[config.mk]
export PLATFORM = asap7
export DESIGN_NAME = weighted_vote_sequencer
export DESIGN_NICKNAME = d
export VERILOG_FILES = /design/src/rtl/weighted_vote_sequencer.sv
export SDC_FILE = /design/constraint.sdc
export NUM_CORES = 1
export LEC_CHECK = 0
export ABC_AREA = 0
export BUFFER_PORTS_ARGS = -buffer_cell BUFx2_ASAP7_75t_R
export CAP_MARGIN = 10
export CELL_PAD_IN_SITES_DETAIL_PLACEMENT = 0
export CELL_PAD_IN_SITES_GLOBAL_PLACEMENT = 1
export CORE_AREA = 1.5 1.5 11.7 11.9
export CORNER = BC
export CTS_CLUSTER_SIZE = 20
export DETAILED_ROUTE_END_ITERATION = 10
export DIE_AREA = 0 0 13.2 13.4
export PLACE_DENSITY = 0.84
export SLEW_MARGIN = 5
export SYNTH_ARGS = -nofsm -noshare
export SYNTH_HDL_FRONTEND = slang
export SYNTH_SLANG_ARGS = --single-unit
[constraint.sdc]
# times in ps, capacitances in fF
create_clock -name clk -period 313 [get_ports clk]
set_input_delay 31.3 -clock clk [delete_from_list [all_inputs] [get_ports clk]]
set_output_delay 31.3 -clock clk [all_outputs]
set_load 5 [all_outputs]
[src/rtl/weighted_vote_sequencer.sv]
// weighted_vote_sequencer: weighted serial majority vote over windows of win_len samples (clk, rst, start/abort/cont, win_len, bit_in, cfg_* in; vote, vote_valid, tie, busy out)
module weighted_vote_sequencer #(
  parameter int WBITS = 4
) (
  input  logic             clk,
  input  logic             rst,
  input  logic             start,
  input  logic             abort,
  input  logic             cont,
  input  logic [3:0]       win_len,
  input  logic             bit_in,
  input  logic             cfg_we,
  input  logic [1:0]       cfg_addr,
  input  logic [WBITS-1:0] cfg_data,
  output logic             vote,
  output logic             vote_valid,
  output logic             tie,
  output logic             busy
);
  localparam logic [1:0] IDLE = 2'd0, RUN = 2'd1, DECIDE = 2'd2;
  logic [1:0] state;
  logic [4:0] cnt, len;
  logic [7:0] sum0, sum1, wk;
  logic [WBITS-1:0] w [4];
  assign busy = state != IDLE;
  assign wk = 8'(w[cnt[1:0]]);
  always_ff @(posedge clk or posedge rst) begin
    if (rst) begin
      state <= IDLE;
      cnt <= '0;
      len <= '0;
      sum0 <= '0;
      sum1 <= '0;
      vote <= 1'b0;
      tie <= 1'b0;
      vote_valid <= 1'b0;
      for (int i = 0; i < 4; i++) w[i] <= WBITS'(1);
    end else begin
      vote_valid <= 1'b0;
      if (state == IDLE) begin
        if (cfg_we) w[cfg_addr] <= cfg_data;
        if (start) begin
          state <= RUN;
          len <= win_len == 4'd0 ? 5'd16 : {1'b0, win_len};
          cnt <= '0;
          sum0 <= '0;
          sum1 <= '0;
        end
      end else if (abort) begin
        state <= IDLE;
        cnt <= '0;
        sum0 <= '0;
        sum1 <= '0;
      end else if (state == RUN) begin
        if (bit_in) sum1 <= sum1 + wk;
        else sum0 <= sum0 + wk;
        cnt <= cnt + 5'd1;
        if (cnt == len - 5'd1) state <= DECIDE;
      end else if (state == DECIDE) begin
        vote_valid <= 1'b1;
        tie <= sum1 == sum0;
        vote <= sum1 > sum0 || (sum1 == sum0 && vote);
        cnt <= '0;
        sum0 <= '0;
        sum1 <= '0;
        state <= cont ? RUN : IDLE;
      end else begin
        state <= IDLE;
      end
    end
  end
endmodule

[asap7_excerpts/config.mk]
# From asap7/config.mk (excerpt)
# The design's config.mk overrides what is set with ?=.
export DONT_USE_CELLS          = *x1p*_ASAP7* *xp*_ASAP7*
export DONT_USE_CELLS          += SDF* ICG*
export MIN_ROUTING_LAYER       ?= M2
export MIN_CLK_ROUTING_LAYER   ?= M4
export MAX_ROUTING_LAYER       ?= M7
[asap7_excerpts/tech.lef]
# From asap7/lef/asap7_tech_1x_201209.lef (excerpt)
LAYER M2
  TYPE ROUTING ;
  DIRECTION HORIZONTAL ;
  WIDTH 0.018 ;
  PITCH 0.045 0.036 ;
END M2
LAYER M3
  TYPE ROUTING ;
  DIRECTION VERTICAL ;
  PITCH 0.036 ;
  WIDTH 0.018 ;
END M3
LAYER M4
  TYPE ROUTING ;
  DIRECTION HORIZONTAL ;
  PITCH 0.048 ;
  WIDTH 0.024 ;
END M4
LAYER M5
  TYPE ROUTING ;
  DIRECTION VERTICAL ;
  PITCH 0.048 ;
  WIDTH 0.024 ;
END M5
LAYER M6
  TYPE ROUTING ;
  DIRECTION HORIZONTAL ;
  PITCH 0.064 ;
  WIDTH 0.032 ;
END M6
LAYER M7
  TYPE ROUTING ;
  DIRECTION VERTICAL ;
  PITCH 0.064 ;
  WIDTH 0.032 ;
  TYPE ROUTING ;
  DIRECTION VERTICAL ;
END M7
# From asap7/lef/asap7sc7p5t_28_R_1x_220121a.lef (excerpt)
SITE asap7sc7p5t
  CLASS CORE ;
  SIZE 0.054 BY 0.270 ;
END asap7sc7p5t
[asap7_excerpts/setRC.tcl]
# From asap7/setRC.tcl (excerpt)
# Resistance in kohm and capacitance in fF, per um of wire. Final timing uses extracted values instead.
set_layer_rc -layer M2 -resistance 4.62311E-02 -capacitance 1.84542E-01
set_layer_rc -layer M3 -resistance 3.63251E-02 -capacitance 1.53955E-01
set_layer_rc -layer M4 -resistance 2.03083E-02 -capacitance 1.89434E-01
set_layer_rc -layer M5 -resistance 1.93005E-02 -capacitance 1.71593E-01
set_layer_rc -layer M6 -resistance 1.18619E-02 -capacitance 1.76146E-01
set_layer_rc -layer M7 -resistance 1.25311E-02 -capacitance 1.47030E-01
set_wire_rc -signal -resistance 3.23151E-02 -capacitance 1.73323E-01
set_wire_rc -clock -resistance 5.13971E-02 -capacitance 1.44549E-01
[asap7_excerpts/cells.lib]
/* Excerpt of the cell library that the flow read, with its values unchanged. It holds, for a
   selection of cell families, the type with the most total area after synthesis of the first run.
   It also covers part of the worst setup path after synthesis of the first run. Some of that path's
   arcs have their delay table, with only the index points near the path's slews and loads. Where
   several tables fit an arc's edges, the slowest sets its delay; tables that set no delay on this
   path are left out. Units and nominal conditions, the same in each file, are given once.
   Everything else is left out. */
/* asap7/lib/NLDM/asap7sc7p5t_INVBUF_RVT_FF_nldm_220122.lib.gz */
library (asap7sc7p5t_INVBUF_RVT_FF_nldm_211120) {
  delay_model : table_lookup;
  capacitive_load_unit (1,ff);
  leakage_power_unit : "1pW";
  time_unit : "1ps";
  voltage_unit : "1V";
  nom_temperature : 0;
  nom_voltage : 0.77;
  operating_conditions (PVT_0P77V_0C) {
    process : 1;
    temperature : 0;
    voltage : 0.77;
  }
  lu_table_template (delay_template_7x7_x1) {
    variable_1 : input_net_transition;
    variable_2 : total_output_net_capacitance;
  }
  cell (BUFx6f_ASAP7_75t_R) {
    area : 0.1458;
    pin (Y) {
      direction : output;
      function : "A";
      max_capacitance : 184.32;
      timing () {
        related_pin : "A";
        timing_sense : positive_unate;
        timing_type : combinational;
        cell_fall (delay_template_7x7_x1) {
          index_1 ("10, 20, 40");
          index_2 ("5.76, 11.52, 23.04");
          values ( \
            "14.9841, 17.745, 22.5971", \
            "18.0847, 20.795, 25.6444", \
            "22.59, 25.426, 30.38" \
          );
        }
      }
    }
    pin (A) {
      direction : input;
      capacitance : 1.33316;
    }
  }
  cell (INVx1_ASAP7_75t_R) {
    area : 0.04374;
    leakage_power () {
      value : 32.6162;
    }
    pin (Y) {
      direction : output;
      function : "!A";
      max_capacitance : 46.08;
    }
    pin (A) {
      direction : input;
      capacitance : 0.683716;
    }
  }
}
/* asap7/lib/NLDM/asap7sc7p5t_OA_RVT_FF_nldm_211120.lib.gz */
library (asap7sc7p5t_OA_RVT_FF_nldm_211120) {
  lu_table_template (delay_template_7x7_x1) {
    variable_1 : input_net_transition;
    variable_2 : total_output_net_capacitance;
  }
  cell (OA211x2_ASAP7_75t_R) {
    area : 0.11664;
    pin (Y) {
      direction : output;
      function : "(A1 * B * C) + (A2 * B * C)";
      max_capacitance : 92.16;
      timing () {
        related_pin : "B";
        timing_sense : positive_unate;
        timing_type : combinational;
        when : "(A1 * !A2 * C)";
        cell_rise (delay_template_7x7_x1) {
          index_1 ("10, 20");
          index_2 ("2.88, 5.76");
          values ( \
            "23.8775, 28.6563", \
            "26.0131, 30.7879" \
          );
        }
      }
    }
    pin (A1) {
      direction : input;
      capacitance : 0.541166;
    }
    pin (A2) {
      direction : input;
      capacitance : 0.570419;
    }
    pin (B) {
      direction : input;
      capacitance : 0.437017;
    }
    pin (C) {
      direction : input;
      capacitance : 0.447261;
    }
  }
  cell (OA21x2_ASAP7_75t_R) {
    area : 0.10206;
    leakage_power () {
      value : 118.393;
    }
    pin (Y) {
      direction : output;
      function : "(A1 * B) + (A2 * B)";
      max_capacitance : 92.16;
    }
    pin (A1) {
      direction : input;
      capacitance : 0.618357;
    }
    pin (A2) {
      direction : input;
      capacitance : 0.64849;
    }
    pin (B) {
      direction : input;
      capacitance : 0.636321;
    }
  }
}
/* asap7/lib/NLDM/asap7sc7p5t_SIMPLE_RVT_FF_nldm_211120.lib.gz */
library (asap7sc7p5t_SIMPLE_RVT_FF_nldm_250407) {
  lu_table_template (delay_template_7x7) {
    variable_1 : input_net_transition;
    variable_2 : total_output_net_capacitance;
  }
  cell (NAND2x1_ASAP7_75t_R) {
    area : 0.08748;
    cell_leakage_power : 73.0228;
    leakage_power () {
      value : 73.0228;
    }
    pin (Y) {
      direction : output;
      function : "(!A) + (!B)";
      max_capacitance : 46.08;
      timing () {
        related_pin : "A";
        timing_sense : negative_unate;
        timing_type : combinational;
        cell_rise (delay_template_7x7) {
          index_1 ("10, 20, 40");
          index_2 ("0.72, 1.44, 2.88");
          values ( \
            "9.39398, 11.4082, 15.3268", \
            "12.2943, 14.6909, 18.764", \
            "16.4925, 19.5726, 24.8797" \
          );
        }
      }
    }
    pin (A) {
      direction : input;
      capacitance : 1.07898;
    }
    pin (B) {
      direction : input;
      capacitance : 1.08055;
    }
  }
  cell (NOR2x2_ASAP7_75t_R) {
    area : 0.1458;
    pin (Y) {
      direction : output;
      function : "(!A * !B)";
      max_capacitance : 92.16;
      timing () {
        related_pin : "A";
        timing_sense : negative_unate;
        timing_type : combinational;
        cell_fall (delay_template_7x7) {
          index_1 ("10, 20");
          index_2 ("5.76, 11.52, 23.04");
          values ( \
            "13.7471, 20.5541, 34.041", \
            "16.8879, 23.7455, 37.2477" \
          );
        }
      }
    }
    pin (A) {
      direction : input;
      capacitance : 2.10831;
    }
    pin (B) {
      direction : input;
      capacitance : 2.22658;
    }
  }
  cell (XNOR2x2_ASAP7_75t_R) {
    area : 0.16038;
    cell_leakage_power : 154.365;
    leakage_power () {
      value : 154.365;
    }
    pin (Y) {
      direction : output;
      function : "(A * B) + (!A * !B)";
      max_capacitance : 92.16;
    }
    pin (A) {
      direction : input;
      capacitance : 1.08224;
    }
    pin (B) {
      direction : input;
      capacitance : 1.01434;
    }
  }
}
/* asap7/lib/NLDM/asap7sc7p5t_SEQ_RVT_FF_nldm_220123.lib */
library (asap7sc7p5t_SEQ_RVT_FF_nldm_220123) {
  lu_table_template (delay_template_7x7) {
    variable_1 : input_net_transition;
    variable_2 : total_output_net_capacitance;
  }
  cell (DFFASRHQNx1_ASAP7_75t_R) {
    area : 0.37908;
    leakage_power () {
      value : 190.671;
    }
    pin (QN) {
      direction : output;
      function : "IQN";
      max_capacitance : 46.08;
      timing () {
        related_pin : "CLK";
        timing_sense : non_unate;
        timing_type : rising_edge;
        cell_fall (delay_template_7x7) {
          index_1 ("5, 10, 20");
          index_2 ("2.88, 5.76");
          values ( \
            "46.7566, 56.3899", \
            "48.2945, 57.9249", \
            "51.0991, 60.73" \
          );
        }
      }
    }
    pin (CLK) {
      direction : input;
      capacitance : 0.503152;
    }
    pin (D) {
      direction : input;
      capacitance : 0.623429;
    }
    pin (RESETN) {
      direction : input;
      capacitance : 0.802909;
    }
    pin (SETN) {
      direction : input;
      capacitance : 1.16446;
    }
    ff (IQN,IQNN) {
      clear : "!SETN";
      clocked_on : "CLK";
      next_state : "!D";
      preset : "!RESETN";
    }
  }
}
Use of the excerpt's cells after synthesis of the first run:

Cells by type
* DFFASRHQNx1: number 47, total area 17.817 um2
* OA21x2: number 31, total area 3.164 um2
* NAND2x1: number 29, total area 2.537 um2
* XNOR2x2: number 13, total area 2.085 um2
* INVx1: number 40, total area 1.750 um2
* OA211x2: number 15, total area 1.750 um2
* BUFx6f: number 3, total area 0.437 um2
* NOR2x2: number 2, total area 0.292 um2
* types not in the excerpt (27): number 147, total area 15.265 um2
* total: number 327, total area 45.096 um2

Slew, load and delay along the worst setup path after synthesis of the first run:

Ideal clock, no wire load.

* path kind: reg2reg
* clock arrival at the launching flip-flop: 0.0 ps

Arc by arc
* DFFASRHQNx1: arc CLK -> QN, transitions rise -> fall, slew at the input 0.0 ps, fanout 4, load 4.00 fF, arc delay 49.0 ps, arrival at the output 49.0 ps
* BUFx6f: arc A -> Y, transitions fall -> fall, slew at the input 32.1 ps, fanout 10, load 8.44 fF, arc delay 22.1 ps, arrival at the output 71.1 ps
* NAND2x1: arc A -> Y, transitions fall -> rise, slew at the input 11.4 ps, fanout 1, load 0.44 fF, arc delay 9.0 ps, arrival at the output 80.0 ps
* OA211x2: arc B -> Y, transitions rise -> rise, slew at the input 10.2 ps, fanout 2, load 3.28 fF, arc delay 24.6 ps, arrival at the output 104.6 ps
* NOR2x2: arc A -> Y, transitions rise -> fall, slew at the input 15.7 ps, fanout 8, load 7.24 fF, arc delay 17.3 ps, arrival at the output 121.9 ps
* OA211x2: arc B -> Y, transitions fall -> fall, slew at the input 23.5 ps, fanout 1, load 0.95 fF, arc delay 30.5 ps, arrival at the output 152.4 ps
* AOI221x1: arc C -> Y, transitions fall -> rise, slew at the input 10.0 ps, fanout 7, load 5.76 fF, arc delay 29.6 ps, arrival at the output 182.1 ps
* AND4x1: arc D -> Y, transitions rise -> rise, slew at the input 56.8 ps, fanout 1, load 0.57 fF, arc delay 24.9 ps, arrival at the output 207.0 ps
* OA211x2: arc A2 -> Y, transitions rise -> rise, slew at the input 10.0 ps, fanout 1, load 0.62 fF, arc delay 18.5 ps, arrival at the output 225.5 ps

* data arrival time: 225.5 ps
* data required time: 298.2 ps
* setup slack: 72.8 ps

==> results.cfg, run 1 <==
[outcome]
status = complete, no violations

[critical_path]
path_max_fanout = 22
worstPathRequired_ps = 343
worst-path-buf-inv = 1
crit_family = compound AO/OA/AOI/OAI gates
startpoint_type = flop
crit_type = flop to flop
cpMostUsedCell = OA211x2
cpMaxStageDelayCell = DFFASRHQNx1
cpPeakStageDelay_ps = 44
endpoint_kind = flop
cp_data_arrival_time_ps = 293
critical_path.cell_chain = BUFx3 -> NAND2x1 -> OA211x2 -> NOR2x2 -> OA211x2 -> AOI221x1 -> AND4x1 -> OA211x2

[cts]
h-tree-depth = 2
clock-sinks = 47
cts_tree = built
clkSlewWorstSetupHoldPaths_ps = 34
cts-root-buf = BUFx2
clk_path_buf_depth = 2
cts_setup_buffers = 0
cts_buffers = 5
clk_latency_ps = 42
cts_resized = 0

[sta]
hold_ws_ps = 3.32
fin_skew_ps = 4.57
layout_worst_path_cycle_share_pct = 84.1
relSlewSlack_pct = 57.0
rsz0062_at_grt = no
drv_slew = 0
finalSetupViolations = 0
post-route-min-period_ps = 263
fin_tns_setup_ps = 0
fmax_ghz = 3.80
worst_pin_slew_ps = 138
finalHoldViolCount = 0

[synthesis]
async_reset_ff_share_pct = 100
ys.flop_type = DFFASRHQNx1
synth_area_leaders = DFFASRHQNx1 (40%), OA21x2 (7.0%), NAND2x1 (5.6%)
yosysTopAreaCellShare_pct = 39.5
ys_ff_latch = 47
synth_area_um2 = 45.1
synth_top_area_cell = DFFASRHQNx1
ys_warn_count = 1
synth_cell_types = 35
synth_most_common_cell = DFFASRHQNx1
seq_area_frac_synth_pct = 39.5
synthCells = 327
synthTopCellsByCount = DFFASRHQNx1 (47), INVx1 (40), OA21x2 (31)
syn_area_per_cell_um2 = 0.138

[route]
top_layer_used = M5
route.detailed.drc = 0
via_per_inst = 6.70
first_iter_violations = 59
wl_per_cell_um = 1.74
wl_m4_um = 62
dr.pass1.iters = 2
wl_m3_um = 414
wl_m2_um = 322
routed-via-count = 3134
ant_nets = 0
wirelength_um = 813

[floorplanning]
initial_core_util_pct = 43.3
top_level_ports = 21
core-area_um2 = 104
die_area_um2 = 177
num_rows = 38
die_x_um = 13.2
die_h_um = 13.4

[placement]
place.gp.congestion = 0.546
io_buffer_count = 20
post-dp-hpwl_um = 634

[grt]
globalRouteTotalUtil_pct = 5.69
grt_pass1_vias = 2957
grt_pass1_wl_um = 1360
overflow = 0
grt_max_degree = 23

[finish]
antenna_cells = 0
fin_nets = 408
drive_above_1_share_pct = 32.4
syn_to_final_growth_pct = 12.5
fillCellCount = 570

[power]
cellLeakagePower_nw = 26.0
power.density_mw_per_mm2 = 27200
max-vdd-ir-drop_mv = 6.84

[run]
maxCapViolCount = 0

[hold_path]
hold_class = input port to flop
metal layers:
layer  up-vias  global-route usage, %
M1        1210                      -
M2        1777                   12.7
M3         134                   11.9
M4          13                   1.74
M5           0                   1.20
M6           0                      0
M7           -                      0
final cells by class:
type	count	area, um^2	share of cell area [%]
Tap cell	76	2.22	4.37
Sequential cell	47	17.8	35.1
Tie cell	47	2.06	4.05
Clock buffer	7	0.714	1.41
Inverter	41	1.84	3.62
Multi-Input combinational cell	221	23.9	47.2
Timing Repair Buffer	28	2.08	4.11
Clock inverter	1	0.0875	0.172
cells in the final DEF, fill, tap and decap left out, types with 2 or more instances in the layout:
cell / n
AND2x2: 8
AND3x1: 16
AND4x1: 7
AO21x1: 18
AO22x1: 4
AO32x1: 2
AOI21x1: 6
BUFx2: 30
BUFx3: 3
BUFx8: 2
DFFASRHQNx1: 47
INVx1: 40
INVx4: 2
MAJx2: 5
NAND2x1: 29
NAND3x1: 2
NOR2x1: 4
NOR2x2: 2
OA211x2: 15
OA21x2: 31
OA22x2: 2
OAI21x1: 12
OAI22x1: 6
OR2x2: 4
OR3x1: 14
OR4x1: 7
OR5x1: 2
TIEHIx1: 47
XNOR2x2: 13
XOR2x2: 6
repair_timing:
item                                    in CTS  in global routing
hold endpoints to repair                     1                  4
hold buffers                                 1                  4
endpoints found under the setup margin       0                  0
sequential cells by signal, indices dropped and copies added (netlist names), 2 cells and up:
register,cells
w,16
sum0,8
sum1,8
cnt,5
len,5
state,2
worst reg2reg max path, stage by stage (launching register included):
cell,delay [ps]
DFFASRHQNx1,44
BUFx3,28
NAND2x1,20
OA211x2,26
NOR2x2,23
OA211x2,33
AOI221x1,33
AND4x1,27
OA211x2,19
final timing paths:
check / cells after the start / endpoint / startpoint / slack, ps
setup / recovery: 8 / sum1[5] / cnt[0] / 50
hold / removal: 2 / w[0] / cfg_data[0] / 3
setup reg to reg: 8 / sum1[5] / cnt[0] / 50
hold reg to reg: 1 / vote / vote / 40
max in group asynchronous: 3 / vote_valid / rst / 222
min in group asynchronous: 2 / w[1] / rst / 16
per-stage QoR:
stage / setup slack (ps) / util (%) / instance area, um^2 / cells / total power [mW]
after floorplan: 72.8 / - / 47.1 / 373 / 1.21
final: 49.7 / 48.7 / 50.8 / 468 / 1.38
after CTS: 52.5 / 48.4 / 50.5 / 464 / 1.38
after detailed placement: 56.8 / 47.6 / 49.6 / 455 / 1.26
after global routing: 41.9 / 48.7 / 50.8 / 468 / 1.43
after global placement: 61.1 / 47.6 / 49.6 / 455 / 1.25
cell families after synthesis:
logic type	count (synthesis)	share of synthesized area, %
AND/OR/NAND/NOR	98	20.4
flip-flops	47	39.5
adder cells (fa/ha/maj)	5	1.45
buffers and inverters	58	7.31
XOR/XNOR	19	6.76
AO/OA/AOI/OAI	99	24.5
other	1	0.0970
power by group:
group / switching, mW / leakage, nW / internal (mW)
registers: 0.0931 / 5.28 / 0.316
clock network: 0.0764 / 0.587 / 0.0529
logic: 0.415 / 20.2 / 0.429
total: 0.584 / 26.0 / 0.798
Note: power is estimated with default switching activity, not from simulation.
==> run 2: changes to the inputs <==
--- a/config.mk
+++ b/config.mk
@@ -15,7 +15,7 @@
 export CTS_CLUSTER_SIZE = 20
 export DETAILED_ROUTE_END_ITERATION = 10
 export DIE_AREA = 0 0 13.2 13.4
-export PLACE_DENSITY = 0.84
+export PLACE_DENSITY = 0.87
 export SLEW_MARGIN = 5
 export SYNTH_ARGS = -nofsm -noshare
 export SYNTH_HDL_FRONTEND = slang
==> constraint.sdc (replaced) <==
# times in ps, capacitances in fF
create_clock -name clk -period 235 [get_ports clk]
set_input_delay 23.5 -clock clk [delete_from_list [all_inputs] [get_ports clk]]
set_output_delay 23.5 -clock clk [all_outputs]
set_load 5 [all_outputs]
==> results.cfg, run 2 (synthesis gave the netlist of run 1 again) <==
[grt]
grtUsagem4_pct = 1.59
grt_use_m3_pct = 12.4
grt_busiest_layer = M2
use_m2_pct = 13.1
overflow = 0
grt_pass1_vias = 3070
grt_max_degree = 20
grt_pass1_wl_um = 1410
globalRouteTotalUtil_pct = 5.84

[sta]
fin_ws_ps = -2.47
rsz0062_at_grt = yes
fmax_ghz = 4.21
relSlewSlack_pct = 60.1
finalHoldViolCount = 0
fin_skew_ps = 4.91
post-route-min-period_ps = 237
worst_pin_slew_ps = 128
layout_worst_path_cycle_share_pct = 101
fin_tns_setup_ps = -4.77
drv_slew = 0
finalSetupViolations = 5
hold_ws_ps = 3.88

[floorplanning]
num_rows = 38
initial_core_util_pct = 43.3
core-area_um2 = 104
die_h_um = 13.4
top_level_ports = 21
die_x_um = 13.2
die_area_um2 = 177

[cts]
clk_path_buf_depth = 2
clkSlewWorstSetupHoldPaths_ps = 31
cts_tree = built
clk_latency_ps = 42
cts_buffers = 5
cts-root-buf = BUFx2
clock-sinks = 47
h-tree-depth = 2

[finish]
drive_above_1_share_pct = 36.9
fin_area_um2 = 53.4
reg.largest.list = w: 16 flops, sum0: 8 flops, sum1: 8 flops
multi_input_area_um2 = 23.9
syn_to_final_growth_pct = 18.4
seq_area_um2 = 17.8
fillCellCount = 543
top_register = w
layout_common_cells = DFFASRHQNx1 (47), TIEHIx1 (47), INVx1 (40)
post-route-util_pct = 51.2
largest_reg_flops = 16
antenna_cells = 0
fin_nets = 436

[critical_path]
endpoint_kind = flop
r2r_end = sum1[5]
worstPathRequired_ps = 264
worstReg2RegStart = cnt[0]
endpoint = sum1[5]
ff2ff_setup_slack_ps = -2
r2r_cells = 9
crit_start = cnt[0]
path_max_fanout = 7
crit_type = flop to flop
cp_data_arrival_time_ps = 266
startpoint_type = flop

[power]
max-vdd-ir-drop_mv = 12.3
cellLeakagePower_nw = 28.7
power.density_mw_per_mm2 = 37900

[placement]
post-dp-hpwl_um = 637
io_buffer_count = 20
place_area_um2 = 50.7
place.gp.congestion = 0.549

[route]
routed-via-count = 3249
via_per_inst = 6.55
ant_nets = 0
wl_per_cell_um = 1.69
route.detailed.drc = 0
wirelength_um = 838
first_iter_violations = 103
dr.pass1.iters = 3

[hold_path]
min_from = abort
hold_class = input port to flop

[outcome]
status = finished, violations left
violations = negative setup slack

[run]
maxCapViolCount = 0
==> run 2: stage by stage <==
step	total power, mW	worst slack (ps)	cells
2_1_floorplan	1.61	-4.80	373
3_3_place_gp	1.73	4.80	466
3_5_place_dp	1.75	1.26	466
4_1_cts	1.98	-1.00	490
5_1_grt	2.10	-5.42	496
6_report	2.02	-2.47	496
==> run 2: layout make-up <==
class | instances | area share [%]
clock buffer | 7 | 1.34
clock inverter | 1 | 0.164
inverter | 41 | 3.44
multi-input combinational | 221 | 44.9
sequential | 47 | 33.4
tap | 76 | 4.15
tie | 47 | 3.85
timing repair buffer | 56 | 8.82
==> run 2: worst min-delay path by stage <==
stage	end	slack, ps	cells past startpoint
after floorplan	state[0]	27	1
after global placement	vote	39	1
after detailed placement	state[0]	39	2
after CTS	state[0]	3	3
after global routing	state[0]	0.7	3
final	vote_valid	4	3
==> run 2: what timing repair did <==
action | CTS | global route
gates cloned | 2 | 0
setup buffers | 5 | 6
hold buffers | 9 | 0
pin swaps | 11 | 11
hold endpoints to repair | 22 | 0
resized for setup | 4 | 0
endpoints found under the setup margin | 3 | 7
==> run 2: worst max-delay path: stages (launching register included) <==
cell	delay (ps)
DFFASRHQNx1	55
BUFx6f	21
NAND2x1	8
OA211x2	25
NOR2x2	12
OA211x2	28
AOI221x1	15
BUFx6f	19
AND4x1	22
OA211x2	19
==> run 2: where the power goes <==
part	internal (mW)	switching (mW)	total, mW
sequential	0.421	0.110	0.531
combinational	0.714	0.607	1.32
clock	0.0704	0.0987	0.169
==> run 2: per-layer routing <==
metal,vias up,share of wire [%],wire (um)
M4,16,7.3,61
M5,0,2.1,18
M6,0,0,0
M1,1266,-,-
M7,-,0,0
M2,1814,38,322
M3,153,52,436
